`config.mk`:
```
export PLATFORM = ihp-sg13g2
export DESIGN_NAME = rv32_mod_regfile_wb_arbiter
export DESIGN_NICKNAME = d
export VERILOG_FILES = /design/src/rtl/rv32_mod_regfile_wb_arbiter.sv
export SDC_FILE = /design/constraint.sdc
export NUM_CORES = 1
export LEC_CHECK = 0
export BUFFER_PORTS_ARGS = -buffer_cell sg13g2_buf_4
export CORE_MARGIN = 20
export CORE_UTILIZATION = 53
export CTS_CLUSTER_SIZE = 5
export DETAILED_ROUTE_END_ITERATION = 12
export PLACE_DENSITY = 0.94
export SLEW_MARGIN = 20
export SYNTH_ARGS = -nofsm -noshare
export SYNTH_HDL_FRONTEND = slang
export SYNTH_SLANG_ARGS = --single-unit
```
`constraint.sdc`:
```
create_clock -name clk -period 2.5 [get_ports clk]
set_input_delay 0.5 -clock clk [delete_from_list [all_inputs] [get_ports clk]]
set_output_delay 0.5 -clock clk [all_outputs]
set_load 0.03 [all_outputs]
```
`src/rtl/rv32_mod_regfile_wb_arbiter.sv`:
```
// Writeback arbiter for the single regfile write port, plus the pending-write scoreboard.
// Define RV32_WB_ARB_AGING_EN to promote requesters that have waited STARVE_LIMIT cycles.
module rv32_mod_regfile_wb_arbiter #(
    parameter int unsigned N_REQ        = 3,
    parameter int unsigned STARVE_LIMIT = 4
) (
    input  logic                  clk,
    input  logic                  rst_n,
    input  logic [N_REQ-1:0]      req_valid,
    output logic [N_REQ-1:0]      req_ready,
    input  logic [N_REQ*5-1:0]    req_index,
    input  logic [N_REQ*32-1:0]   req_data,
    output logic [4:0]            write0_index,
    output logic [31:0]           write0_data,
    output logic                  write0_enable,
    input  logic                  reserve_valid,
    input  logic [4:0]            reserve_index,
    output logic                  reserve_ready,
    input  logic [4:0]            query0_index,
    output logic                  query0_busy,
    input  logic [4:0]            query1_index,
    output logic                  query1_busy,
    input  logic                  flush,
    output logic [31:0]           busy_vector
);

    logic [N_REQ-1:0] grant;
    logic             found;
    logic [4:0]       sel_idx;
    logic [31:0]      sel_data;

    logic             wr_en_q, wr_en_d;
    logic [4:0]       wr_idx_q;
    logic [31:0]      wr_data_q;
    logic [31:0]      busy_q, busy_d;

`ifdef RV32_WB_ARB_AGING_EN
    localparam int unsigned CntW = $clog2(STARVE_LIMIT + 1);

    logic [CntW-1:0]  wait_q [N_REQ];
    logic [CntW-1:0]  wait_d [N_REQ];
    logic [N_REQ-1:0] starving;

    always_comb begin
        for (int i = 0; i < N_REQ; i++) begin
            starving[i] = (wait_q[i] == CntW'(STARVE_LIMIT));
            wait_d[i]   = wait_q[i];
            if (!req_valid[i] || grant[i]) begin
                wait_d[i] = '0;
            end else if (!starving[i]) begin
                wait_d[i] = wait_q[i] + 1'b1;
            end
        end
    end

    always_ff @(posedge clk or negedge rst_n) begin
        if (!rst_n) begin
            for (int i = 0; i < N_REQ; i++) begin
                wait_q[i] <= '0;
            end
        end else begin
            for (int i = 0; i < N_REQ; i++) begin
                wait_q[i] <= wait_d[i];
            end
        end
    end
`endif

    // Starving requesters (aging builds only) take precedence, then fixed priority.
    always_comb begin
        grant = '0;
        found = 1'b0;
`ifdef RV32_WB_ARB_AGING_EN
        for (int i = 0; i < N_REQ; i++) begin
            if (!found && req_valid[i] && starving[i]) begin
                grant[i] = 1'b1;
                found    = 1'b1;
            end
        end
`endif
        for (int i = 0; i < N_REQ; i++) begin
            if (!found && req_valid[i]) begin
                grant[i] = 1'b1;
                found    = 1'b1;
            end
        end
        if (!rst_n) begin
            grant = '0;
        end
    end

    always_comb begin
        sel_idx  = '0;
        sel_data = '0;
        for (int i = 0; i < N_REQ; i++) begin
            if (grant[i]) begin
                sel_idx  = req_index[i*5 +: 5];
                sel_data = req_data[i*32 +: 32];
            end
        end
    end

    assign wr_en_d = (|grant) && (sel_idx != 5'd0);

    always_ff @(posedge clk or negedge rst_n) begin
        if (!rst_n) begin
            wr_en_q   <= 1'b0;
            wr_idx_q  <= '0;
            wr_data_q <= '0;
        end else begin
            wr_en_q   <= wr_en_d;
            wr_idx_q  <= sel_idx;
            wr_data_q <= sel_data;
        end
    end

    // Readiness comes from registered state only, so a same-edge set can only hit a free entry.
    assign reserve_ready = rst_n && ((reserve_index == 5'd0) || !busy_q[reserve_index]);

    always_comb begin
        busy_d = busy_q;
        if (wr_en_q) begin
            busy_d[wr_idx_q] = 1'b0;
        end
        if (reserve_valid && reserve_ready && (reserve_index != 5'd0)) begin
            busy_d[reserve_index] = 1'b1;
        end
        if (flush) begin
            busy_d = '0;
        end
        busy_d[0] = 1'b0;
    end

    always_ff @(posedge clk or negedge rst_n) begin
        if (!rst_n) begin
            busy_q <= '0;
        end else begin
            busy_q <= busy_d;
        end
    end

    assign req_ready     = grant;
    assign write0_enable = wr_en_q;
    assign write0_index  = wr_idx_q;
    assign write0_data   = wr_data_q;
    assign busy_vector   = busy_q;
    assign query0_busy   = busy_q[query0_index];
    assign query1_busy   = busy_q[query1_index];

endmodule

```
==> results of run 1 <==
-- logic make-up (layout without fill, tap and decap cells) --
logic type	count (synthesis)	after routing	synth area share, %
compound gates	109	109	14.6
buf+inv	45	283	5.38
flops	69	69	45.3
mux	28	28	11.9
other cells	1	1	0.0973
simple gates	200	200	22.7
-- stage by stage --
stage / setup WS (ps) / utilization, % / hold WS, ps
after floorplan: 523 / - / 453
after global placement: 422 / 77.7 / 406
after detailed placement: 388 / 77.7 / 413
after CTS: 326 / 81.0 / 309
after global routing: 257 / 81.0 / 290
final: 287 / 81.0 / 322
-- flip-flops by register name, indices dropped and copies added (netlist names) --
signal         count
write0_enable      1
write0_data       32
write0_index       5
busy_vector       31
-- placed cells by master, fill, tap and decap left out, types with 6 or more instances in the layout --
cell	count
o21ai_1	62
nor2b_1	45
nor3_1	8
nand2_1	94
inv_1	18
buf_1	40
buf_4	208
and2_1	6
nor2_1	7
buf_8	16
dfrbpq_1	69
nand3_1	11
a22oi_1	38
mux2_1	9
mux4_1	19
nand2b_1	8
-- area by class of cell --
cell class | instances | area, um2 | share of cell area [%]
Clock buffer | 17 | 392 | 3.61
Sequential cell | 69 | 3380 | 31.1
Timing Repair Buffer | 248 | 3300 | 30.4
Clock inverter | 11 | 59.9 | 0.552
Inverter | 7 | 38.1 | 0.351
Multi-Input combinational cell | 337 | 3670 | 33.8
Tie cell | 1 | 7.26 | 0.0669
-- worst paths after layout --
| check | startpoint | endpoint | slack [ps] | depth (start not counted) |
|---|---|---|---|---|
| setup / recovery | reserve_index[0] | reserve_ready | 290 | 7 |
| hold / removal | req_data[20] | write0_data[20]$_DFF_PN0_ | 320 | 3 |
| setup reg to reg | busy_vector[27]$_DFF_PN0_ | busy_vector[26]$_DFF_PN0_ | 1140 | 4 |
| hold reg to reg | busy_vector[12]$_DFF_PN0_ | busy_vector[12]$_DFF_PN0_ | 430 | 3 |
| max in group asynchronous | rst_n | busy_vector[12]$_DFF_PN0_ | 910 | 6 |
| min in group asynchronous | rst_n | write0_data[13]$_DFF_PN0_ | 550 | 2 |
-- worst max-delay path, stage by stage --
cell      delay, ps
buf_4            90
buf_1           230
mux2_1          230
a221oi_1        260
nor2b_1          90
nor3_1          150
buf_4           160
-- per-layer routing --
layer | up-vias | GRT usage (%) | share of wire, % | wire [um]
Metal5 | - | 0 | 0.088 | 21
Metal4 | 4 | 0.232 | 4.7 | 1130
Metal3 | 205 | 21.4 | 49 | 11800
Metal2 | 2191 | 30.6 | 46 | 10900
Metal1 | 2151 | - | - | -
-- power by group through the flow --
stage	registers (uW)	clock network, uW	logic [uW]
after floorplan	1620	0	144
after global placement	1570	0	402
after detailed placement	1580	0	415
after CTS	1560	810	417
after global routing	1560	852	442
final	1560	802	421
==> flow_metrics.env, run 1 <==
export IMPL_num_antenna_cells=0
export IMPL_p_sw_uw=524
export IMPL_seq_area_frac_synth_pct=45.3
export IMPL_grtUsageTotal_pct=12.8
export IMPL_num_vias=4551
export IMPL_wl_mm=23.9
export IMPL_yosysMostFrequentCell="nand2_1"
export IMPL_seqPwrFrac_pct=56.1
export IMPL_fp_dieArea_mm2=0.0252
export IMPL_clock_latency_ps=330
export IMPL_pwr_share_clk_pct=28.8
export IMPL_final_cells=690
export IMPL_initial_core_util_pct=55.7
export IMPL_cts_root_buffer="buf_4"
export IMPL_ys_warn_count=1
export IMPL_ant_nets=0
export IMPL_ctsResizeCount=0
export IMPL_worstMarginPinSlew_ps=484
export IMPL_synth_area_mm2=0.00746
export IMPL_cp_required_ps=2000
export IMPL_p_sw_share_pct=18.8
export IMPL_place_congestion=0.673
export IMPL_outcome="finished, violations left"
export IMPL_max_vdd_ir_drop_mv=6.05
export IMPL_cts_sinks=69
export IMPL_numPortBuffers=207
export IMPL_dp_hpwl_mm=19.9
export IMPL_p_comb_share_pct=15.1
export IMPL_remaining_drc_errors=0
export IMPL_antenna_found_initial=0
export IMPL_totalPowerFinal_uw=2790
export IMPL_io_pins=209
export IMPL_failed_checks="fanout limit"
export IMPL_crit_path_start_kind="primary input"
export IMPL_synth_seq_cells=69
export IMPL_min_path_type="in2reg"
export IMPL_finalCriticalPeriod_ps=2210
export IMPL_final_net_count=814
export IMPL_synthTopCellsByCount="94 x nand2_1, 69 x dfrbpq_1, 62 x o21ai_1, 45 x nor2b_1, 38 x a22oi_1"
export IMPL_clockBufferDepth=2
export IMPL_yosysUniqueCellTypes=30
export IMPL_drt_iter0_drc=305
export IMPL_synth_top_area_share_pct=45.3
export IMPL_syn_nets=585
export IMPL_fillers=474
export IMPL_synth_largest_area_cell="dfrbpq_1"
export IMPL_design_area_mm2=0.0109
export IMPL_synthCells=452
export IMPL_core_mm2=0.0134
export IMPL_avgSynthCellArea_um2=16.5
export IMPL_cts_buffers=17
export IMPL_area_delta_synth_final_pct=45.5
export IMPL_cts_max_level=4
export IMPL_taps=0
export IMPL_avgRoutedWirePerCell_um=34.7
export IMPL_setup_worst_path_class="in2out"
export IMPL_setup_tns_ps=0
export IMPL_drv_cap=0
export IMPL_endpoint_kind="output pin"
export IMPL_finalHoldViolations=0
export IMPL_viasPerCell=6.60
export IMPL_slew_headroom_pct=80.7
export IMPL_fin_crit_sh_pct=88.5
export IMPL_rsz0062_at_grt="no"
export IMPL_hold_buffers=0
export IMPL_dp_cells=662
export IMPL_cts_tree="built"
export IMPL_die_w_um=159
export IMPL_crit_fanout=8
export IMPL_drv_fanout=1
export IMPL_post_cts_setup_buffer_count=0
export IMPL_clkTransAtPathRegs_ps=30
export IMPL_drive_above_1_share_pct=32.9
export IMPL_arrival_ps=1710
export IMPL_synthTopCellsByArea="dfrbpq_1 45%, mux4_1 9.7%, nand2_1 9.1%"
export IMPL_p_int_uw=2260
export IMPL_synth_ff_type="dfrbpq_1"
export IMPL_grt_max_degree=17
export IMPL_fin_skew_ps=5.20
export IMPL_first_pass_iters=4
export IMPL_max_freq_mhz=452
export IMPL_power_density_mw_per_mm2=257
export IMPL_die_h_um=159
export IMPL_rows=30
export IMPL_slew_viol_final=0
export IMPL_place_area_mm2=0.0104
export IMPL_grt_overflow=0
export IMPL_grt_pass1_wl_mm=35.6
export IMPL_grt_pass1_vias=4539
export IMPL_cellLeakagePower_uw=0.269
export IMPL_setup_violations=0
No activity file was read; power rests on OpenSTA's default activity.
==> run 2, diff against run 1 <==
CORE_UTILIZATION = 49   (was 53)
PLACE_DENSITY = 0.88   (was 0.94)
==> flow_metrics.env, run 2 (synthesis results as in run 1) <==
export IMPL_outcome="finished, violations left"
export IMPL_failed_checks="fanout limit"
export IMPL_post_cts_setup_buffer_count=0
export IMPL_fp_dieArea_mm2=0.0267
export IMPL_worstMarginPinSlew_ps=488
export IMPL_setup_worst_path_class="in2out"
export IMPL_grt_max_degree=17
export IMPL_viasPerCell=6.57
export IMPL_num_vias=4544
export IMPL_r2r_slack_ps=1190
export IMPL_final_cell_mix="208 x buf_4, 94 x nand2_1, 69 x dfrbpq_1"
export IMPL_antenna_found_initial=0
export IMPL_fin_crit_sh_pct=86.2
export IMPL_critPathLaunch="reserve_index[0]"
export IMPL_rows=31
export IMPL_finalHoldViolations=0
export IMPL_dp_hpwl_mm=19.8
export IMPL_cts_root_buffer="buf_4"
export IMPL_die_h_um=163
export IMPL_crit_path_start_kind="primary input"
export IMPL_arrival_ps=1650
export IMPL_power_density_mw_per_mm2=256
export IMPL_rsz0062_at_grt="no"
export IMPL_drv_cap=0
export IMPL_cts_tree="built"
export IMPL_remaining_drc_errors=0
export IMPL_min_path_type="in2reg"
export IMPL_fillers=593
export IMPL_cp_required_ps=2000
export IMPL_num_antenna_cells=0
export IMPL_grtUsageTotal_pct=12.0
export IMPL_hold_buffers=0
export IMPL_final_net_count=816
export IMPL_core_mm2=0.0144
export IMPL_ant_nets=0
export IMPL_max_vdd_ir_drop_mv=3.20
export IMPL_crit_chain="buf_4 -> buf_1 -> mux2_1 -> nand4_1 -> and3_1 -> o21ai_1 -> nor3_1 -> buf_4"
export IMPL_final_cells=692
export IMPL_slew_headroom_pct=80.5
export IMPL_post_place_ws_ps=372
export IMPL_ctsResizeCount=0
export IMPL_crit_slowest_cell="mux2_1"
export IMPL_io_pins=209
export IMPL_place_congestion=0.653
export IMPL_cellLeakagePower_uw=0.324
export IMPL_drive_above_1_share_pct=32.7
export IMPL_ff2ff_path_depth=4
export IMPL_grt_pass1_vias=4542
export IMPL_cts_max_level=4
export IMPL_cp_num_cells=8
export IMPL_wl_mm=23.8
export IMPL_worst_path_buf_inv=3
export IMPL_fin_skew_ps=4.78
export IMPL_numPortBuffers=207
export IMPL_drv_fanout=1
export IMPL_cts_buffers=17
export IMPL_final_common_cell="buf_4"
export IMPL_cpLargestDelayFamily="buffers and inverters"
export IMPL_largest_reg_flops=32
export IMPL_grt_overflow=0
export IMPL_crit_path_frequent_cell="buf_4"
export IMPL_grt_pass1_wl_mm=34.9
export IMPL_clockBufferDepth=2
export IMPL_seq_area_mm2=0.00338
export IMPL_die_w_um=163
export IMPL_dp_cells=664
export IMPL_final_setup_worst_slack_ps=345
export IMPL_initial_core_util_pct=51.8
export IMPL_clkTransAtPathRegs_ps=30
export IMPL_clock_latency_ps=330
export IMPL_avgRoutedWirePerCell_um=34.4
export IMPL_max_stage_delay_ps=210
export IMPL_cts_sinks=69
export IMPL_slew_viol_final=0
export IMPL_endpoint="reserve_ready"
export IMPL_reg2reg_from="busy_vector[26]$_DFF_PN0_"
export IMPL_finalCriticalPeriod_ps=2150
export IMPL_endpoint_kind="output pin"
export IMPL_multi_input_comb_area_mm2=0.00367
export IMPL_area_delta_synth_final_pct=45.7
export IMPL_crit_fanout=7
export IMPL_first_pass_iters=4
export IMPL_max_freq_mhz=464
export IMPL_setup_tns_ps=0
export IMPL_drt_iter0_drc=441
export IMPL_setup_violations=0
export IMPL_reg2reg_to="busy_vector[22]$_DFF_PN0_"
export IMPL_taps=0
## run 2: cell count changes in the layout (fill, tap and decap cells not counted), sizes merged
cell | before | now
buf | 265 | 267
## run 2: worst min-delay path by stage
stage / from / end / slack, ps / depth (start not counted)
after detailed placement: busy_vector[16]$_DFF_PN0_ / busy_vector[16]$_DFF_PN0_ / 410 / 3
after global placement: busy_vector[5]$_DFF_PN0_ / busy_vector[5]$_DFF_PN0_ / 410 / 3
after floorplan: busy_vector[2]$_DFF_PN0_ / busy_vector[2]$_DFF_PN0_ / 450 / 3
after CTS: req_data[6] / write0_data[6]$_DFF_PN0_ / 310 / 3
final: req_data[5] / write0_data[5]$_DFF_PN0_ / 330 / 3
after global routing: req_data[26] / write0_data[26]$_DFF_PN0_ / 310 / 3
## run 2: power by group
group,switching [uW],internal [uW]
Sequential,16.6,1540
Clock,306,495
Combinational,199,221
## run 2: cell type report
cell class                 instances  share of cell area (%)
tie                                1                  0.0668
timing repair buffer             250                    30.5
clock inverter                    11                   0.551
inverter                           7                   0.351
multi-input combinational        337                    33.8
sequential                        69                    31.1
clock buffer                      17                    3.61
## run 2: through the flow
stage          total power, uW  hold slack (ps)  util [%]  instance area (um2)
3_5_place_dp              1990              415      72.3                10400
5_1_grt                   2870              305      75.5                10900
2_1_floorplan             1760              453         -                 7460
4_1_cts                   2790              312      75.5                10900
6_report                  2780              326      75.5                10900
3_3_place_gp              1980              413      72.3                10400
## run 2: worst reg2reg max path, stage delays in order, from the launching register on
cell      delay (ps)
dfrbpq_1         240
mux4_1           210
a221oi_1         220
nand4_1          320
o21ai_1          180
## run 2: layer usage
layer | vias to the layer above | wire length, um | GRT usage, % | part of all wire, %
Metal3 | 227 | 11700 | 20.6 | 49
Metal5 | - | 17 | 0 | 0.071
Metal4 | 7 | 1290 | 0.275 | 5.4
Metal2 | 2145 | 10800 | 28.1 | 45
Metal1 | 2165 | - | - | -
==> run 3, diff against run 2 <==
ABC_AREA = 1   (was default)
PLACE_DENSITY = 0.87   (was 0.88)
==> flow_metrics.env, run 3 <==
export IMPL_outcome="finished, violations left"
export IMPL_failed_checks="fanout limit"
export IMPL_seq_area_frac_synth_pct=42.6
export IMPL_place_congestion=0.671
export IMPL_synth_seq_cells=69
export IMPL_cellLeakagePower_uw=0.357
export IMPL_slew_viol_final=0
export IMPL_drv_cap=0
export IMPL_synthTopCellsByCount="131 x nand2_1, 96 x nand3_1, 69 x dfrbpq_1, 63 x o21ai_1, 45 x inv_1"
export IMPL_dp_cells=796
export IMPL_core_mm2=0.0153
export IMPL_crit_path_start_kind="primary input"
export IMPL_area_delta_synth_final_pct=42.6
export IMPL_post_cts_setup_buffer_count=0
export IMPL_taps=0
export IMPL_cts_max_level=4
export IMPL_power_density_mw_per_mm2=246
export IMPL_worst_path_buf_inv=4
export IMPL_num_vias=5032
export IMPL_grt_max_degree=17
export IMPL_hold_buffers=0
export IMPL_setup_worst_path_class="in2out"
export IMPL_final_cell_mix="208 x buf_4, 131 x nand2_1, 96 x nand3_1"
export IMPL_die_w_um=167
export IMPL_reg2reg_to="busy_vector[21]$_DFF_PN0_"
export IMPL_rows=32
export IMPL_clockBufferDepth=2
export IMPL_rsz0062_at_grt="no"
export IMPL_min_from="flush"
export IMPL_synthCells=574
export IMPL_cp_required_ps=2000
export IMPL_final_net_count=948
export IMPL_final_common_cell="buf_4"
export IMPL_max_freq_mhz=465
export IMPL_arrival_ps=1650
export IMPL_slew_headroom_pct=81.6
export IMPL_num_antenna_cells=0
export IMPL_dp_hpwl_mm=20.5
export IMPL_cts_root_buffer="buf_4"
export IMPL_final_cells=824
export IMPL_largest_reg_flops=32
export IMPL_initial_core_util_pct=51.7
export IMPL_drv_fanout=1
export IMPL_ff2ff_path_depth=10
export IMPL_holdPathEnd="busy_vector[7]$_DFF_PN0_"
export IMPL_fp_dieArea_mm2=0.0280
export IMPL_min_path_type="in2reg"
export IMPL_worstMarginPinSlew_ps=461
export IMPL_grtUsageTotal_pct=11.6
export IMPL_synth_ff_type="dfrbpq_1"
export IMPL_min_delay_path_depth=2
export IMPL_max_stage_delay_ps=190
export IMPL_avgSynthCellArea_um2=13.8
export IMPL_endpoint_kind="output pin"
export IMPL_ant_nets=0
export IMPL_synthTopCellsByArea="dfrbpq_1 43%, nand2_1 12%, nand3_1 11%"
export IMPL_ys_warn_count=1
export IMPL_reg2reg_from="busy_vector[1]$_DFF_PN0_"
export IMPL_avgRoutedWirePerCell_um=29.4
export IMPL_ctsResizeCount=0
export IMPL_cts_buffers=17
export IMPL_yosysUniqueCellTypes=28
export IMPL_drt_iter0_drc=411
export IMPL_r2r_slack_ps=970
export IMPL_numPortBuffers=207
export IMPL_finalHoldViolations=0
export IMPL_remaining_drc_errors=0
export IMPL_synth_area_mm2=0.00793
export IMPL_cts_sinks=69
export IMPL_clock_latency_ps=330
export IMPL_crit_fanout=7
export IMPL_cpLargestDelayFamily="simple AND/OR/NAND/NOR gates"
export IMPL_fillers=665
export IMPL_synth_largest_area_cell="dfrbpq_1"
export IMPL_grt_pass1_wl_mm=36.0
export IMPL_finalCriticalPeriod_ps=2150
export IMPL_wl_mm=24.2
export IMPL_drive_above_1_share_pct=33.1
export IMPL_setup_violations=0
export IMPL_synth_top_area_share_pct=42.6
export IMPL_clkTransAtPathRegs_ps=30
export IMPL_cts_tree="built"
export IMPL_io_pins=209
export IMPL_die_h_um=167
export IMPL_crit_chain="buf_4 -> buf_1 -> nor2_2 -> buf_1 -> nand2_1 -> nand2_1 -> nor2_2 -> nor2b_1 -> nor2_1 -> nand2_1 -> nor2_1 -> buf_4"
export IMPL_antenna_found_initial=0
export IMPL_grt_pass1_vias=4963
export IMPL_fin_skew_ps=4.97
export IMPL_max_vdd_ir_drop_mv=7.42
export IMPL_yosysMostFrequentCell="nand2_1"
export IMPL_crit_path_frequent_cell="nand2_1"
export IMPL_viasPerCell=6.11
export IMPL_crit_slowest_cell="buf_1"
export IMPL_grt_overflow=0
export IMPL_fin_crit_sh_pct=85.9
export IMPL_setup_tns_ps=0
export IMPL_syn_nets=707
export IMPL_first_pass_iters=4
run 3: changes by cell type after synthesis, sizes merged, moves of 6 or more:
| cell | delta |
|---|---|
| nor2 | +10 |
| a21oi | +61 |
| nand2b | -6 |
| mux2 | -8 |
| a22oi | -26 |
| inv | +40 |
| nor2b | -36 |
| nand3 | +85 |
| mux4 | -19 |
| nand2 | +44 |
run 3: worst max-delay path by stage:
stage,startpoint,to,slack (ps),depth (start not counted)
floorplan,query1_index[2],query1_busy,640,8
global placement,reserve_index[0],busy_vector[27]$_DFF_PN0_,400,14
detailed placement,reserve_index[0],busy_vector[28]$_DFF_PN0_,320,14
CTS,reserve_index[0],reserve_ready,370,12
global route,reserve_index[0],reserve_ready,260,13
finish,reserve_index[0],reserve_ready,350,12
run 3: kinds of logic (layout without fill, tap and decap cells):
family                 Yosys count  after routing  synth area share, %
AOI/OAI and AO/OA              140            140                 18.4
muxes                            1              1                0.229
buffers and inverters           83            333                 9.13
DFF                             69             69                 42.6
and+or+nand+nor                280            280                 29.5
other                            1              1               0.0915
run 3: report_power, final:
part / internal (uW) / switching [uW] / total, uW
Combinational: 195 / 221 / 417
Sequential: 1550 / 17.1 / 1560
Clock: 495 / 306 / 801
run 3: final cells by class:
cell class | instances | area (um2) | area share (%)
repair buffers | 258 | 3380 | 29.9
clock inverters | 11 | 59.9 | 0.530
tie cells | 1 | 7.26 | 0.0642
flip-flops and latches | 69 | 3380 | 29.9
clock buffers | 17 | 392 | 3.47
inverters | 47 | 270 | 2.39
multi-input cells | 421 | 3820 | 33.8
run 3: layer usage:
metal	wire, um	part of all wire, %	track usage, %
Metal2	10700	44	25.5
Metal3	12400	51	21.0
Metal4	1070	4.4	0.208
Metal5	64	0.26	0
run 3: per-stage QoR:
| stage | instance area, um2 | hold WS, ps | total power (uW) | worst slack [ps] | utilization [%] |
|---|---|---|---|---|---|
| 4_1_cts | 11300 | 296 | 2790 | 368 | 73.8 |
| 5_1_grt | 11300 | 287 | 2870 | 257 | 73.8 |
| 2_1_floorplan | 7930 | 402 | 1760 | 637 | - |
| 6_report | 11300 | 316 | 2780 | 352 | 73.8 |
| 3_5_place_dp | 10900 | 349 | 1990 | 321 | 70.8 |
| 3_3_place_gp | 10900 | 349 | 1980 | 402 | 70.8 |
